The PDK used here is ASAP7 with modified .lib files: the timing, capacitance and power values were changed, while the .lef, .gds and wire RC files are unchanged. All results below are for the modified .lib, and differ from what the original PDK gives.

==> src/rtl/goe_np.sv <==
// Per-port packet gate: forwards or drops tagged beat streams according to port_en at each head.
// Optional per-port good/drop counters are built only when GOE_NP_CNT_EN is defined.
module goe_np #(
  parameter int unsigned PORT_NUM = 4,
  parameter int unsigned DATA_W   = 134,
  parameter int unsigned CNT_W    = 32,
  parameter logic [7:0]  LMID     = 8'd5
) (
  input  logic                         clk,
  input  logic                         rst_n,
  input  logic [PORT_NUM-1:0]          in_goe_data_wr,
  input  logic [PORT_NUM*DATA_W-1:0]   in_goe_data,
  input  logic [PORT_NUM-1:0]          in_goe_valid_wr,
  input  logic [PORT_NUM-1:0]          in_goe_valid,
  input  logic [PORT_NUM-1:0]          port_en,
  input  logic                         cnt_clr,
  output logic [PORT_NUM-1:0]          pktout_data_wr,
  output logic [PORT_NUM*DATA_W-1:0]   pktout_data,
  output logic [PORT_NUM-1:0]          pktout_data_valid_wr,
  output logic [PORT_NUM-1:0]          pktout_data_valid,
  output logic [PORT_NUM*CNT_W-1:0]    pkt_cnt,
  output logic [PORT_NUM*CNT_W-1:0]    drop_cnt
);

  typedef enum logic [1:0] {IDLE, FWD, DROP} state_t;

  state_t              r_state [PORT_NUM];
  logic [PORT_NUM-1:0] r_pkt_fwd;

  state_t              w_next  [PORT_NUM];
  logic [1:0]          w_tag   [PORT_NUM];
  logic [PORT_NUM-1:0] w_head;
  logic [PORT_NUM-1:0] w_tail;
  logic [PORT_NUM-1:0] w_fwd_eff;
  logic [PORT_NUM-1:0] w_beat_fwd;
  logic [PORT_NUM-1:0] w_vwr_fwd;

  // A head decides the packet immediately, so its own beat and any coincident
  // valid_wr follow port_en rather than the stale pkt_fwd.
  always_comb begin
    w_head     = '0;
    w_tail     = '0;
    w_fwd_eff  = '0;
    w_beat_fwd = '0;
    w_vwr_fwd  = '0;
    for (int unsigned i = 0; i < PORT_NUM; i++) begin
      w_tag[i]      = in_goe_data[i*DATA_W + DATA_W - 2 +: 2];
      w_head[i]     = in_goe_data_wr[i] && (w_tag[i] == 2'b01);
      w_tail[i]     = in_goe_data_wr[i] && (w_tag[i] == 2'b10);
      w_fwd_eff[i]  = w_head[i] ? port_en[i] : r_pkt_fwd[i];
      w_beat_fwd[i] = w_head[i] ? port_en[i]
                                : (in_goe_data_wr[i] && (r_state[i] == FWD));
      w_vwr_fwd[i]  = in_goe_valid_wr[i] && w_fwd_eff[i];
      if (w_head[i])      w_next[i] = port_en[i] ? FWD : DROP;
      else if (w_tail[i]) w_next[i] = IDLE;
      else                w_next[i] = r_state[i];
    end
  end

  always_ff @(posedge clk or negedge rst_n) begin
    if (!rst_n) begin
      for (int unsigned i = 0; i < PORT_NUM; i++) r_state[i] <= IDLE;
      r_pkt_fwd            <= '0;
      pktout_data_wr       <= '0;
      pktout_data          <= '0;
      pktout_data_valid_wr <= '0;
      pktout_data_valid    <= '0;
    end else begin
      r_pkt_fwd            <= (w_head & port_en) | (~w_head & r_pkt_fwd);
      pktout_data_wr       <= w_beat_fwd;
      pktout_data_valid_wr <= w_vwr_fwd;
      pktout_data_valid    <= w_vwr_fwd & in_goe_valid;
      for (int unsigned i = 0; i < PORT_NUM; i++) begin
        r_state[i] <= w_next[i];
        if (w_beat_fwd[i])
          pktout_data[i*DATA_W +: DATA_W] <= in_goe_data[i*DATA_W +: DATA_W];
      end
    end
  end

`ifdef GOE_NP_CNT_EN
  logic [CNT_W-1:0] r_pkt_cnt  [PORT_NUM];
  logic [CNT_W-1:0] r_drop_cnt [PORT_NUM];
  logic             w_unused;

  assign w_unused = ^LMID;

  // Saturating counters; a coincident clear beats any increment.
  always_ff @(posedge clk or negedge rst_n) begin
    if (!rst_n) begin
      for (int unsigned i = 0; i < PORT_NUM; i++) begin
        r_pkt_cnt[i]  <= '0;
        r_drop_cnt[i] <= '0;
      end
    end else begin
      for (int unsigned i = 0; i < PORT_NUM; i++) begin
        if (cnt_clr) begin
          r_pkt_cnt[i]  <= '0;
          r_drop_cnt[i] <= '0;
        end else if (in_goe_valid_wr[i]) begin
          if (w_fwd_eff[i] && in_goe_valid[i] && (r_pkt_cnt[i] != '1))
            r_pkt_cnt[i] <= r_pkt_cnt[i] + 1'b1;
          if (!w_fwd_eff[i] && (r_drop_cnt[i] != '1))
            r_drop_cnt[i] <= r_drop_cnt[i] + 1'b1;
        end
      end
    end
  end

  always_comb begin
    pkt_cnt  = '0;
    drop_cnt = '0;
    for (int unsigned i = 0; i < PORT_NUM; i++) begin
      pkt_cnt[i*CNT_W +: CNT_W]  = r_pkt_cnt[i];
      drop_cnt[i*CNT_W +: CNT_W] = r_drop_cnt[i];
    end
  end
`else
  logic w_unused;

  assign w_unused = ^{cnt_clr, LMID};
  assign pkt_cnt  = '0;
  assign drop_cnt = '0;
`endif

endmodule
==> config.mk <==
export PLATFORM = asap7
export DESIGN_NAME = goe_np
export DESIGN_NICKNAME = d
export VERILOG_FILES = /design/src/rtl/goe_np.sv
export SDC_FILE = /design/constraint.sdc
export NUM_CORES = 1
export LEC_CHECK = 0
export ABC_AREA = 1
export BUFFER_PORTS_ARGS = -buffer_cell BUFx4_ASAP7_75t_R
export CORE_AREA = 1 1 45.1 45.3
export CORNER = TC
export DETAILED_ROUTE_END_ITERATION = 6
export DIE_AREA = 0 0 46.1 46.3
export PLACE_DENSITY = 0.54
export SYNTH_ARGS = -nofsm -noshare
export SYNTH_HDL_FRONTEND = slang
export SYNTH_SLANG_ARGS = --single-unit
export TC_NLDM_LIB_FILES = /design/modified/asap7sc7p5t_AO_RVT_TT_nldm_211120.lib /design/modified/asap7sc7p5t_INVBUF_RVT_TT_nldm_220122.lib /design/modified/asap7sc7p5t_OA_RVT_TT_nldm_211120.lib /design/modified/asap7sc7p5t_SIMPLE_RVT_TT_nldm_211120.lib /design/modified/asap7sc7p5t_SEQ_RVT_TT_nldm_220123.lib
export TNS_END_PERCENT = 1
==> constraint.sdc <==
# times in ps, capacitances in fF
create_clock -name clk -period 410 [get_ports clk]
set_input_delay 82 -clock clk [delete_from_list [all_inputs] [get_ports clk]]
set_output_delay 82 -clock clk [all_outputs]
set_load 1 [all_outputs]
==> asap7_excerpts/config.mk <==
# From asap7/config.mk (excerpt)
# The design's config.mk overrides what is set with ?=.
export DONT_USE_CELLS          = *x1p*_ASAP7* *xp*_ASAP7*
export DONT_USE_CELLS          += SDF* ICG*
export PLACE_DENSITY ?= 0.60
export MIN_ROUTING_LAYER       ?= M2
export MIN_CLK_ROUTING_LAYER   ?= M4
export MAX_ROUTING_LAYER       ?= M7
==> asap7_excerpts/tech.lef <==
# From asap7/lef/asap7_tech_1x_201209.lef (excerpt)
LAYER M2
  TYPE ROUTING ;
  DIRECTION HORIZONTAL ;
  WIDTH 0.018 ;
  PITCH 0.045 0.036 ;
END M2
LAYER M3
  TYPE ROUTING ;
  DIRECTION VERTICAL ;
  PITCH 0.036 ;
  WIDTH 0.018 ;
END M3
LAYER M4
  TYPE ROUTING ;
  DIRECTION HORIZONTAL ;
  PITCH 0.048 ;
  WIDTH 0.024 ;
END M4
LAYER M5
  TYPE ROUTING ;
  DIRECTION VERTICAL ;
  PITCH 0.048 ;
  WIDTH 0.024 ;
END M5
LAYER M6
  TYPE ROUTING ;
  DIRECTION HORIZONTAL ;
  PITCH 0.064 ;
  WIDTH 0.032 ;
END M6
LAYER M7
  TYPE ROUTING ;
  DIRECTION VERTICAL ;
  PITCH 0.064 ;
  WIDTH 0.032 ;
  TYPE ROUTING ;
  DIRECTION VERTICAL ;
END M7
# From asap7/lef/asap7sc7p5t_28_R_1x_220121a.lef (excerpt)
SITE asap7sc7p5t
  CLASS CORE ;
  SIZE 0.054 BY 0.270 ;
END asap7sc7p5t
==> asap7_excerpts/setRC.tcl <==
# From asap7/setRC.tcl (excerpt)
# Resistance in kohm and capacitance in fF, per um of wire. Final timing uses extracted values instead.
set_layer_rc -layer M2 -resistance 4.62311E-02 -capacitance 1.84542E-01
set_layer_rc -layer M3 -resistance 3.63251E-02 -capacitance 1.53955E-01
set_layer_rc -layer M4 -resistance 2.03083E-02 -capacitance 1.89434E-01
set_layer_rc -layer M5 -resistance 1.93005E-02 -capacitance 1.71593E-01
set_layer_rc -layer M6 -resistance 1.18619E-02 -capacitance 1.76146E-01
set_layer_rc -layer M7 -resistance 1.25311E-02 -capacitance 1.47030E-01
set_wire_rc -signal -resistance 3.23151E-02 -capacitance 1.73323E-01
set_wire_rc -clock -resistance 5.13971E-02 -capacitance 1.44549E-01
==> asap7_excerpts/modified/cells.lib <==
/* modified .lib (not the original values) */
/* Excerpt of the modified library that the flow read. Cells: for some kinds of gate, the type with
   the most instances after synthesis of the first run. It also covers part of the worst setup path
   after layout of the first run. Delay tables are given for some arcs of that path, cut to the rows
   and columns near its slews and loads. Further tables are examples, with their first few index
   points only. All files have the units and conditions of the first. Other cells, attributes and
   tables are omitted. */
/* /design/modified/asap7sc7p5t_INVBUF_RVT_TT_nldm_220122.lib (modified) */
library (asap7sc7p5t_INVBUF_RVT_TT_nldm_211120) {
  delay_model : table_lookup;
  capacitive_load_unit (1,ff);
  leakage_power_unit : "1pW";
  time_unit : "1ps";
  voltage_unit : "1V";
  nom_voltage : 0.7;
  lu_table_template (delay_template_7x7_x1) {
    variable_1 : input_net_transition;
    variable_2 : total_output_net_capacitance;
  }
  cell (BUFx10_ASAP7_75t_R) {
    area : 0.20412;
    pin (Y) {
      direction : output;
      function : "A";
      timing () {
        related_pin : "A";
        timing_sense : positive_unate;
        timing_type : combinational;
        cell_rise (delay_template_7x7_x1) {
          index_1 ("40, 80");
          index_2 ("23.04, 46.08, 92.16");
          values ( \
            "43.3192, 54.1256, 74.9973", \
            "53.2074, 64.0383, 84.9327" \
          );
        }
      }
    }
    pin (A) {
      direction : input;
      capacitance : 1.20694;
    }
  }
  cell (BUFx2_ASAP7_75t_R) {
    area : 0.0729;
    leakage_power () {
      value : 115.962;
    }
    pin (Y) {
      direction : output;
      function : "A";
    }
    pin (A) {
      direction : input;
      capacitance : 0.534279;
    }
  }
  cell (INVx1_ASAP7_75t_R) {
    area : 0.04374;
    leakage_power () {
      value : 34.788;
    }
    pin (Y) {
      direction : output;
      function : "!A";
      timing () {
        related_pin : "A";
        timing_sense : negative_unate;
        timing_type : combinational;
        cell_rise (delay_template_7x7_x1) {
          index_1 ("40, 80, 160");
          index_2 ("1.44, 2.88");
          values ( \
            "20.4916, 27.9537", \
            "27.8421, 38.3533", \
            "37.9217, 52.5304" \
          );
        }
      }
    }
    pin (A) {
      direction : input;
      capacitance : 0.650924;
    }
  }
}
/* /design/modified/asap7sc7p5t_OA_RVT_TT_nldm_211120.lib (modified) */
library (asap7sc7p5t_OA_RVT_TT_nldm_211120) {
  lu_table_template (delay_template_7x7_x1) {
    variable_1 : input_net_transition;
    variable_2 : total_output_net_capacitance;
  }
  power_lut_template (power_template_7x7_x1) {
    variable_1 : input_transition_time;
    variable_2 : total_output_net_capacitance;
  }
  cell (OAI21x1_ASAP7_75t_R) {
    area : 0.11664;
    leakage_power () {
      value : 121.874;
    }
    pin (Y) {
      direction : output;
      function : "(!A1 * !A2) + (!B)";
      timing () {
        related_pin : "A2";
        timing_sense : negative_unate;
        timing_type : combinational;
        cell_fall (delay_template_7x7_x1) {
          index_1 ("80, 160");
          index_2 ("0.72, 1.44");
          values ( \
            "18.2609, 22.1837", \
            "23.1225, 28.3573" \
          );
        }
      }
      internal_power () {
        related_pin : "B";
        when : "(!A1 * A2)";
        rise_power (power_template_7x7_x1) {
          index_1 ("5, 10");
          index_2 ("0.72, 1.44");
          values ( \
            "0.394419, 0.398655", \
            "0.38293, 0.390602" \
          );
        }
      }
    }
    pin (A1) {
      direction : input;
      capacitance : 1.17914;
    }
    pin (A2) {
      direction : input;
      capacitance : 1.00965;
    }
    pin (B) {
      direction : input;
      capacitance : 1.32573;
    }
  }
}
/* /design/modified/asap7sc7p5t_SIMPLE_RVT_TT_nldm_211120.lib (modified) */
library (asap7sc7p5t_SIMPLE_RVT_TT_nldm_211120) {
  lu_table_template (delay_template_7x7_x1) {
    variable_1 : input_net_transition;
    variable_2 : total_output_net_capacitance;
  }
  power_lut_template (power_template_7x7_x1) {
    variable_1 : input_transition_time;
    variable_2 : total_output_net_capacitance;
  }
  cell (NAND2x1_ASAP7_75t_R) {
    area : 0.08748;
    leakage_power () {
      value : 83.0243;
    }
    pin (Y) {
      direction : output;
      function : "(!A) + (!B)";
      timing () {
        related_pin : "B";
        timing_sense : negative_unate;
        timing_type : combinational;
        cell_rise (delay_template_7x7_x1) {
          index_1 ("20, 40, 80");
          index_2 ("0.72, 1.44, 2.88");
          values ( \
            "13.0422, 16.4443, 22.1985", \
            "17.4204, 22.0621, 29.2885", \
            "23.6696, 30.0826, 39.8723" \
          );
        }
      }
      internal_power () {
        related_pin : "B";
        rise_power (power_template_7x7_x1) {
          index_1 ("5, 10, 20");
          index_2 ("0.72, 1.44, 2.88");
          values ( \
            "0.242369, 0.25201, 0.259819", \
            "0.232834, 0.240388, 0.249125", \
            "0.223401, 0.229149, 0.237855" \
          );
        }
      }
    }
    pin (A) {
      direction : input;
      capacitance : 1.0793;
    }
    pin (B) {
      direction : input;
      capacitance : 1.07946;
    }
  }
  cell (NOR2x1_ASAP7_75t_R) {
    area : 0.08748;
    leakage_power () {
      value : 76.3184;
    }
    pin (Y) {
      direction : output;
      function : "(!A * !B)";
    }
    pin (A) {
      direction : input;
      capacitance : 1.07146;
    }
    pin (B) {
      direction : input;
      capacitance : 1.08838;
    }
  }
  cell (NOR2x2_ASAP7_75t_R) {
    area : 0.1458;
    pin (Y) {
      direction : output;
      function : "(!A * !B)";
      timing () {
        related_pin : "B";
        timing_sense : negative_unate;
        timing_type : combinational;
        cell_rise (delay_template_7x7_x1) {
          index_1 ("20, 40");
          index_2 ("5.76, 11.52, 23.04");
          values ( \
            "21.5698, 32.8258, 55.0702", \
            "27.6695, 39.2411, 61.5589" \
          );
        }
      }
    }
    pin (A) {
      direction : input;
      capacitance : 2.06595;
    }
    pin (B) {
      direction : input;
      capacitance : 2.19439;
    }
  }
  cell (TIEHIx1_ASAP7_75t_R) {
    area : 0.04374;
    leakage_power () {
      value : 1.06974;
    }
    pin (H) {
      direction : output;
      function : "1";
    }
  }
}
/* /design/modified/asap7sc7p5t_SEQ_RVT_TT_nldm_220123.lib (modified) */
library (asap7sc7p5t_SEQ_RVT_TT_nldm_220123) {
  lu_table_template (delay_template_7x7) {
    variable_1 : input_net_transition;
    variable_2 : total_output_net_capacitance;
  }
  power_lut_template (passive_power_template_7x1) {
    variable_1 : input_transition_time;
  }
  cell (DFFASRHQNx1_ASAP7_75t_R) {
    area : 0.37908;
    leakage_power () {
      value : 230.844;
    }
    pin (QN) {
      direction : output;
      function : "IQN";
      timing () {
        related_pin : "CLK";
        timing_sense : non_unate;
        timing_type : rising_edge;
        cell_fall (delay_template_7x7) {
          index_1 ("5, 10, 20, 40");
          index_2 ("2.88, 5.76");
          values ( \
            "123.005, 147.581", \
            "126.17, 150.745", \
            "132.32, 156.9", \
            "142.692, 167.279" \
          );
        }
      }
    }
    pin (CLK) {
      direction : input;
      capacitance : 0.601769;
      internal_power () {
        when : "(!D * !RESETN * !SETN * !QN)";
        rise_power (passive_power_template_7x1) {
          index_1 ("5, 10");
          values ( \
            "0.320417, 0.31693" \
          );
        }
      }
    }
    pin (D) {
      direction : input;
      capacitance : 0.730183;
    }
    pin (RESETN) {
      direction : input;
      capacitance : 0.961727;
    }
    pin (SETN) {
      direction : input;
      capacitance : 1.40329;
    }
    ff (IQN,IQNN) {
      clear : "!SETN";
      clocked_on : "CLK";
      next_state : "!D";
      preset : "!RESETN";
    }
  }
}
# results with the modified .lib
The excerpt's cells in the synthesized netlist of the first run --
Instances and area:
- OAI21x1 | number 1092, area 127.371 um2
- INVx1 | number 592, area 25.894 um2
- DFFASRHQNx1 | number 560, area 212.285 um2
- NAND2x1 | number 540, area 47.239 um2
- BUFx2 | number 399, area 29.087 um2
- NOR2x1 | number 24, area 2.100 um2
- NOR2x2 | number 4, area 0.583 um2
- TIEHIx1 | number 1, area 0.044 um2
- types not in the excerpt (9) | number 110, area 12.028 um2
- total | number 3322, area 456.631 um2

Worst setup path after layout of the first run, arc by arc --
Loads are pin plus wire capacitance. Wire resistance can move a delay away from a plain table lookup.
Launch: path kind reg2reg, clock arrival at the launching flip-flop 98.7 ps
Arc by arc:
- DFFASRHQNx1 | timing arc CLK->QN, edges rise->fall, input wire delay 0.0 ps, input transition 17.6 ps, fanout 3, load capacitance 3.08 fF, arc delay 132.5 ps
- INVx1 | timing arc A->Y, edges fall->rise, input wire delay 0.2 ps, input transition 72.8 ps, fanout 1, load capacitance 1.52 fF, arc delay 27.1 ps
- NAND3x1 | timing arc A->Y, edges rise->fall, input wire delay 0.1 ps, input transition 31.4 ps, fanout 1, load capacitance 2.24 fF, arc delay 17.8 ps
- NOR2x2 | timing arc B->Y, edges fall->rise, input wire delay 0.2 ps, input transition 23.3 ps, fanout 12, load capacitance 15.66 fF, arc delay 39.5 ps
- BUFx10 | timing arc A->Y, edges rise->rise, input wire delay 1.0 ps, input transition 77.3 ps, fanout 41, load capacitance 50.22 fF, arc delay 51.2 ps
- OAI21x1 | timing arc A2->Y, edges rise->fall, input wire delay 33.8 ps, input transition 119.6 ps, fanout 1, load capacitance 1.14 fF, arc delay 23.3 ps
- NAND2x1 | timing arc B->Y, edges fall->rise, input wire delay 0.1 ps, input transition 27.5 ps, fanout 1, load capacitance 0.91 fF, arc delay 15.7 ps
End of the path: data arrival time 441.1 ps, required time 474.5 ps, setup slack 33.3 ps

# results with the modified .lib
==> out/qor.yml, run 1 <==
outcome: "complete, no violations"
crit_path_top_delay_cell: "DFFASRHQNx1"
ios: 1359
vias: 39201
yosysSeqAreaShare_pct: 46.5
final_area_sq_um: 687
nets: 6417
rsz0062_at_grt: "false"
crit_path_cell_trace: "INVx1, NAND3x1, NOR2x2, BUFx10, OAI21x1, NAND2x1"
ant_nets: 0
drc: 0
clockRootBuffer: "BUFx16f"
port_buffers: 1101
fmax_mhz: 2650
floorplan.initialDensity_pct: 23.5
power_mw: 7.72
multi_input_area_sq_um: 181
die_h_um: 46.3
final_util_pct: 35.4
numCtsBuffers: 39
fin_crit_ps: 377
worst-path-buf-inv: 2
final_cell_mix: "BUFx4, OAI21x1, BUFx2, INVx1"
finalSetupViolCount: 0
fin_crit_sh_pct: 91.9
hold_path_class: "input pin to flip-flop"
placed_area_sq_um: 596
rows: 163
crit_family: "flip-flops"
dr.first_iter.drc_count: 630
maxSlewHeadroom_pct: 35.8
die_area_sq_um: 2130
drive_gt1_share_pct: 38.3
globalplace.congestion: 0.580
yosysTopAreaCellShare_pct: 46.5
vdd_drop_max_mv: 5.83
core_area_sq_um: 1940
drtPass1Iterations: 4
htreeDepth: 2
clock-sinks: 560
hold_viol_final: 0
crit_type: "flip-flop to flip-flop"
diodes: 0
clockBufferDepth: 3
wirelength_m2_um: 5300
wl_m3_um: 6920
cts_tree: "done"
grt_pass1_vias: 36564
required_ps: 474
avgViaCountPerCell: 6.23
syn_avg_cell_area_sq_um: 0.137
dp.cells: 5271
drv_slew: 0
dp_hpwl_um: 11700
hold_buffers: 958
yosys_warnings: 1
die_w_um: 46.1
grt_overflow_total: 0
yosysUniqueCellTypes: 17
slowest_delay_ps: 132
syn_inst: 3322
power.leakage_nw: 445
worstSetupStartpointType: "flip-flop"
netlist_area_sq_um: 457
setup_tns_ps: 0
wl_per_cell_um: 2.45
grt_first_pass_wirelength_um: 22400
cp_data_arrival_time_ps: 441
synth_area_leaders: "DFFASRHQNx1, OAI21x1, NAND2x1, BUFx2, INVx1"
cellPowerDensity_nw_per_um2: 11200
fin_cells: 6296
drv_cap: 0
routed_wirelength_um: 15400
cts_setup_buffers: 0
clk_pin_slew_ps: 22
area_growth_pct: 50.4
seq_area_sq_um: 212
final_common_cell: "BUFx4"
fin_worst_skew_ps: 9.33
synth-seq-cells: 560
fill_cells: 9242
track_usage_pct: 8.44
grt_start_max_net_pins: 67
tightest_slew_ps: 205
worstPathMaxFanout: 41
end_kind: "flip-flop"
insertion_delay_ps: 99
wl_m4_um: 2130
synth_top_area_cell: "DFFASRHQNx1"
## routing by layer
layer	track usage [%]	part of all wire, %	vias to the layer above
M7	0	0	-
M6	0	0.0065	0
M5	3.34	7.0	10
M4	4.70	14	892
M3	15.8	45	2689
M2	18.0	34	21335
M1	-	-	14275
## stage by stage
step	hold slack [ps]	worst slack, ps
3_3_place_gp	64.0	50.8
3_5_place_dp	65.0	49.3
4_1_cts	0.00265	11.9
5_1_grt	3.01	14.0
2_1_floorplan	43.3	67.0
6_report	10.6	33.3
## cell type report
cell class | count | area share [%]
clock buffer | 51 | 2.77
clock inverter | 16 | 0.316
tap | 408 | 1.73
tie | 816 | 5.20
sequential | 560 | 30.9
timing repair buffer | 2173 | 28.9
inverter | 592 | 3.77
multi-input combinational | 1680 | 26.4
## report_power, final
part	switching, mW	total (mW)	internal, mW
combinational	1.35	3.05	1.70
clock	0.768	2.33	1.57
sequential	0.117	2.33	2.22
total	2.24	7.72	5.48
## flip-flops by register name, indices dropped and copies added (netlist names)
register / cells
pktout_data: 536
r_pkt_fwd: 4
r_state: 8
pktout_data_valid: 4
pktout_data_valid_wr: 4
pktout_data_wr: 4
## final timing paths
path                       slack, ps                   start  depth (start not counted)                      endpoint
setup / recovery                  33  r_state[2]$_DFFE_PN0P_                          6  pktout_data[369]$_DFFE_PN0P_
hold / removal                    11        in_goe_data[469]                          4  pktout_data[469]$_DFFE_PN0P_
hold reg to reg                  102  r_pkt_fwd[2]$_DFF_PN0_                          3        r_pkt_fwd[2]$_DFF_PN0_
max in group asynchronous        274                   rst_n                          4        r_pkt_fwd[1]$_DFF_PN0_
setup reg to reg                  33  r_state[2]$_DFFE_PN0P_                          6  pktout_data[369]$_DFFE_PN0P_
min in group asynchronous         19                   rst_n                          3  pktout_data[223]$_DFFE_PN0P_
## synthesized netlist by cell type
library cell	n
BUFx2	399
BUFx3	77
OAI21x1	1092
INVx1	592
NOR3x2	6
NAND2x1	540
BUFx4f	7
TIEHIx1	1
NOR2x1	24
NAND2x2	4
NAND3x1	4
NOR2x2	4
OA21x2	4
BUFx6f	5
DFFASRHQNx1	560
TIELOx1	1
NOR3x1	2
## cell families after synthesis
kind of cell           share of synthesized area (%)
AOI/OAI and AO/OA                               28.0
DFF                                             46.5
and+or+nand+nor                                 11.7
buffers and inverters                           13.9
other                                         0.0192
## worst min-delay path, cell delays in order
cell and delay, ps:
BUFx2 17, BUFx4 27, OAI21x1 8, NAND2x1 7
No activity file was read; power rests on OpenSTA's default activity.
==> run 2: changes to the inputs <==
- PLACE_DENSITY: 0.54 -> not set
- PLACE_DENSITY_LB_ADDON: not set -> 0.12
# results with the modified .lib
==> run 2 against run 1 <==
Die area did not move. Critical path type unchanged. First-iteration DRC count is 13% lower. Non-clock buffer count fell by 59.
==> out/qor.yml, run 2 (synthesis results as in run 1) <==
area_growth_pct: 49.6
slowest_delay_ps: 128  # -4 ps
crit_type: "flip-flop to flip-flop"
hold_path_class: "input pin to async pin"
grt_overflow_total: 0  # unchanged
clk_pin_slew_ps: 17  # -5 ps
seq_area_sq_um: 212  # unchanged
drtPass1Iterations: 4  # unchanged
insertion_delay_ps: 99  # about the same
die_w_um: 46.1  # unchanged
drv_slew: 0  # unchanged
final_cell_mix: "BUFx4, OAI21x1, BUFx2, INVx1"
final_area_sq_um: 683  # -0.56%
worstSetupStartpoint: "r_state[4]$_DFFE_PN0P_"
die_h_um: 46.3  # unchanged
required_ps: 473  # -2 ps
outcome: "complete, no violations"
fill_cells: 10007  # +8.3%
numCtsBuffers: 40  # +2.6%
fin_worst_skew_ps: 8.70  # -0.632 ps
avgViaCountPerCell: 6.17  # -0.87%
cts_tree: "done"
power.leakage_nw: 440  # -1.1%
track_usage_pct: 8.73  # +0.29 points
maxSlewHeadroom_pct: 36.5  # +0.68 points
fin_crit_sh_pct: 92.0  # about the same
crit_path_top_delay_cell: "DFFASRHQNx1"
cp_data_arrival_time_ps: 440  # about the same
fin_crit_ps: 377  # +0.333 ps
nets: 6359  # -0.90%
drc: 0  # unchanged
dp_hpwl_um: 11700  # +0.85%
drv_cap: 0  # unchanged
diodes: 0  # unchanged
end_kind: "flip-flop"
globalplace.congestion: 0.569  # -2.0%
worstSetupStartpointType: "flip-flop"
dp.cells: 5236  # -0.66%
clock-sinks: 560  # unchanged
vias: 38528  # -1.7%
rsz0062_at_grt: "false"
vdd_drop_max_mv: 5.29  # -9.3%
ant_nets: 0  # unchanged
top_regs: "pktout_data x536, r_state x8"
floorplan.initialDensity_pct: 23.5  # unchanged
grt_first_pass_wirelength_um: 22800  # +1.8%
top_register: "pktout_data"
fin_ws_ps: 33.0  # -0.333 ps
final_common_cell: "BUFx4"
cts_setup_buffers: 0  # unchanged
clockBufferDepth: 3  # unchanged
tightest_slew_ps: 203  # -2.18 ps
finalSetupViolCount: 0  # unchanged
r2r_slack_ps: 33  # about the same
crit_family: "flip-flops"
wl_per_cell_um: 2.54  # +3.7%
hold_buffers: 934  # -2.5%
grt_pass1_vias: 35875  # -1.9%
rr_startpoint: "r_state[4]$_DFFE_PN0P_"
preCtsSetupSlack_ps: 48.5  # -0.776 ps
multi_input_area_sq_um: 181  # unchanged
fin_cells: 6242  # -0.86%
cellPowerDensity_nw_per_um2: 11400  # +1.5%
die_area_sq_um: 2130  # unchanged
worst-path-buf-inv: 1  # -1
port_buffers: 1101  # unchanged
largest_reg_flops: 536  # unchanged
hold_viol_final: 0  # unchanged
ios: 1359  # unchanged
htreeDepth: 2  # unchanged
rows: 163  # unchanged
worst_hold_slack_ps: 9.66  # -0.922 ps
routed_wirelength_um: 15900  # +2.8%
crit_top_cell: "OAI21x1"
crit_path_cell_trace: "NOR2x1, OAI21x1, BUFx24, OAI21x1, NAND2x1"
wl_m3_um: 7130  # +3.1%
dr.first_iter.drc_count: 549  # -13%
worstPathMaxFanout: 74  # +80%
grt_start_max_net_pins: 75  # +12%
placed_area_sq_um: 593  # -0.50%
wirelength_m2_um: 5510  # +4.0%
fmax_mhz: 2650  # about the same
drive_gt1_share_pct: 37.8  # -0.57 points
wl_m4_um: 2130  # -0.19%
core_area_sq_um: 1940  # unchanged
r2r_cells: 5  # -1
r2r-end: "pktout_data[210]$_DFFE_PN0P_"
setup_tns_ps: 0  # unchanged
clockRootBuffer: "BUFx16f"
-- run 2: cell types whose count changed in the layout (fill, tap and decap cells not counted), sizes merged --
cell | previous run | this run
INV | 605 | 597
BUF | 2224 | 2178
-- run 2: cell type report --
class / instances / area share [%]
multi-input cells: 1680 / 26.5
well taps: 408 / 1.74
clock buffers: 64 / 3.03
flip-flops and latches: 560 / 31.1
tie cells: 816 / 5.23
clock inverters: 8 / 0.216
repair buffers: 2114 / 28.4
inverters: 592 / 3.79
-- run 2: how the worst max path moves through the flow --
| stage | to | cells past startpoint |
|---|---|---|
| after global routing | pktout_data[225]$_DFFE_PN0P_ | 5 |
| after global placement | pktout_data[470]$_DFFE_PN0P_ | 6 |
| after detailed placement | pktout_data[471]$_DFFE_PN0P_ | 7 |
| after CTS | pktout_data[283] | 2 |
| after floorplan | pktout_data[477]$_DFFE_PN0P_ | 8 |
| final | pktout_data[210]$_DFFE_PN0P_ | 5 |
-- run 2: layer usage --
layer  global-route usage [%]  up-vias  share of wire, %
M5                       3.47       12               6.9
M1                          -    14162                 -
M3                       16.5     2390                45
M2                       18.0    21093                35
M6                          0        0                 0
M4                       5.25      871                13
M7                          0        -                 0
-- run 2: through the flow --
stage	util [%]	total power, mW
floorplan	-	3.84
global placement	30.6	5.23
detailed placement	30.6	5.24
CTS	35.2	7.87
global route	35.2	8.05
finish	35.2	7.79
-- run 2: worst reg2reg max path, stage by stage (launching register included) --
cell and delay (ps):
DFFASRHQNx1 128, NOR2x1 26, OAI21x1 31, BUFx24 42, OAI21x1 92, NAND2x1 21
-- run 2: where the power goes --
part | total [mW] | switching [mW] | leakage [nW] | internal [mW]
Combinational | 3.04 | 1.35 | 338 | 1.68
Sequential | 2.34 | 0.117 | 73.2 | 2.22
Clock | 2.42 | 0.759 | 28.8 | 1.66
Total | 7.79 | 2.23 | 440 | 5.56
==> run 3: changes to the inputs <==
- HOLD_SLACK_MARGIN: not set -> 6.0
- clock period: 410 -> 430 ps (I/O delays scaled with it)
# results with the modified .lib
==> run 3 against run 2 <==
Via count is 0.13% higher. Register-to-register slack worse by 4 ps. Worst setup slack worse by 4.2 ps. Die area stayed put. Cell area is 0.38% higher. Count of clock-buffer cells in the layout is 5 lower. Core utilization is 0.14 points higher. Routed wire length is 0.38% higher. Worst hold slack better by 9.6 ps. Sequential share of layout area is 0.12 points lower. Clock power is 5% lower. Largest cell class unchanged. Largest power group unchanged.
==> out/qor.yml, run 3 (synthesis results as in run 1) <==
outcome: "complete, no violations"
insertion_delay_ps: 100  # about the same
top_register: "pktout_data"
top_regs: "pktout_data x536, r_state x8"
cts_setup_buffers: 0  # unchanged
drive_gt1_share_pct: 38.2  # +0.47 points
grt_overflow_total: 0  # unchanged
die_w_um: 46.1  # unchanged
dp_hpwl_um: 11800  # about the same
die_h_um: 46.3  # unchanged
hold_path_class: "input pin to flip-flop"
fmax_mhz: 2490  # -6.0%
vdd_drop_max_mv: 4.92  # -6.9%
track_usage_pct: 8.76  # +0.026 points
sw_frac_of_total_pct: 28.6  # about the same
r2r_slack_ps: 29  # -4 ps
cp_data_arrival_time_ps: 462  # +22 ps
fill_cells: 9997  # -0.10%
rows: 163  # unchanged
crit_type: "flip-flop to flip-flop"
seqPwrFrac_pct: 30.0  # about the same
area_growth_pct: 50.1
preCtsSetupSlack_ps: 47.9  # -0.556 ps
p_sw_mw: 2.13  # -4.5%
crit_path_top_delay_cell: "DFFASRHQNx1"
nets: 6407  # +0.75%
largest_reg_flops: 536  # unchanged
crit_top_cell: "OAI21x1"
hold_viol_final: 0  # unchanged
drc: 0  # unchanged
power.leakage_nw: 441  # +0.23%
routed_wirelength_um: 15900  # +0.38%
final_cell_mix: "BUFx4, OAI21x1, BUFx2, INVx1"
p_comb_share_pct: 39.0  # about the same
cellPowerDensity_nw_per_um2: 10900  # -4.9%
worst-path-buf-inv: 2  # +1
rsz0062_at_grt: "false"
wl_per_cell_um: 2.53  # -0.32%
grt_start_max_net_pins: 80  # +6.7%
worstPathMaxFanout: 72  # -2.7%
p_clk_share_pct: 31.0  # about the same
drv_slew: 0  # unchanged
clockBufferDepth: 3  # unchanged
grt_pass1_vias: 36190  # +0.88%
die_area_sq_um: 2130  # unchanged
drv_cap: 0  # unchanged
tightest_slew_ps: 227  # +24.2 ps
maxSlewHeadroom_pct: 28.9  # -7.6 points
diodes: 0  # unchanged
crit_path_cell_trace: "INVx1, NOR2x1, OAI21x1, BUFx24, OAI21x1, NAND2x1"
crit_family: "flip-flops"
core_area_sq_um: 1940  # unchanged
fin_crit_ps: 401  # +24.2 ps
ios: 1359  # unchanged
port_buffers: 1101  # unchanged
dr.first_iter.drc_count: 439  # -20%
htreeDepth: 2  # unchanged
end_kind: "flip-flop"
cts_tree: "done"
p_int_mw: 5.31  # -4.5%
floorplan.initialDensity_pct: 23.5  # unchanged
setup_tns_ps: 0  # unchanged
fin_ws_ps: 28.8  # -4.22 ps
avgViaCountPerCell: 6.14  # -0.57%
worstSetupStartpointType: "flip-flop"
drtPass1Iterations: 5  # +1
clockRootBuffer: "BUFx16f"
globalplace.congestion: 0.572  # +0.60%
slowest_delay_ps: 135  # +7 ps
grt_first_pass_wirelength_um: 23000  # +0.56%
final_common_cell: "BUFx4"
clk_pin_slew_ps: 20  # +3 ps
hold_buffers: 983  # +5.2%
numCtsBuffers: 40  # unchanged
fin_crit_sh_pct: 93.3  # +1.4 points
vias: 38579  # +0.13%
required_ps: 491  # +18 ps
ant_nets: 0  # unchanged
fin_worst_skew_ps: 9.23  # +0.533 ps
finalSetupViolCount: 0  # unchanged
clock-sinks: 560  # unchanged
==> run 3: cell count changes in the layout (fill, tap and decap cells not counted), moves of 2 or more <==
cell | previous run | this run
BUFx2 | 933 | 982
BUFx3 | 39 | 31
BUFx6f | 30 | 33
BUFx12 | 10 | 12
BUFx24 | 44 | 42
INVx8 | 0 | 2
==> run 3: final timing paths <==
check,from,end,cells after the start
min in group asynchronous,rst_n,pktout_data[359]$_DFFE_PN0P_,4
max,r_state[5]$_DFFE_PN0P_,pktout_data[170]$_DFFE_PN0P_,6
min reg2reg,r_pkt_fwd[1]$_DFF_PN0_,r_pkt_fwd[1]$_DFF_PN0_,3
max in group asynchronous,rst_n,pktout_data[531]$_DFFE_PN0P_,4
min,in_goe_data[394],pktout_data[394]$_DFFE_PN0P_,4
max reg2reg,r_state[5]$_DFFE_PN0P_,pktout_data[170]$_DFFE_PN0P_,6
==> run 3: final cells by class <==
| cell class | instances | area [sq um] | area share (%) |
|---|---|---|---|
| Timing Repair Buffer | 2162 | 197 | 28.7 |
| Multi-Input combinational cell | 1680 | 181 | 26.4 |
| Clock buffer | 59 | 20.5 | 2.99 |
| Clock inverter | 9 | 1.40 | 0.204 |
| Tie cell | 816 | 35.7 | 5.21 |
| Tap cell | 408 | 11.9 | 1.74 |
| Sequential cell | 560 | 212 | 31.0 |
| Inverter | 592 | 25.9 | 3.78 |
==> run 3: worst register-to-register path: stages, from the launching register on <==
cell and delay, ps:
DFFASRHQNx1 135, INVx1 25, NOR2x1 15, OAI21x1 33, BUFx24 46, OAI21x1 91, NAND2x1 22
==> run 3: per-layer routing <==
layer  routed length, um  global-route usage, %  vias to the layer above
M3                  7150                   16.7                     2262
M5                  1160                   3.59                       10
M2                  5570                   18.1                    21171
M1                     -                      -                    14254
M4                  2030                   4.98                      880
M6                     0                      0                        2
M7                     3                      0                        -
==> run 3: metrics by stage <==
step	power [mW]	hold slack [ps]	cell area, sq um	util (%)	cells
after global routing	7.69	9.00	686	35.4	6286
after CTS	7.51	6.02	686	35.4	6286
after global placement	4.99	72.8	592	30.5	5235
final	7.44	19.2	686	35.4	6286
after detailed placement	4.99	72.0	592	30.5	5235
after floorplan	3.66	47.3	492	-	4136
==> run 3: power groups by stage <==
stage	combinational (mW)	clock, mW	sequential [mW]
after CTS	2.94	2.34	2.23
after global routing	3.05	2.39	2.24
after detailed placement	2.72	0	2.27
after global placement	2.72	0	2.27
after floorplan	1.40	0	2.26
final	2.90	2.31	2.23
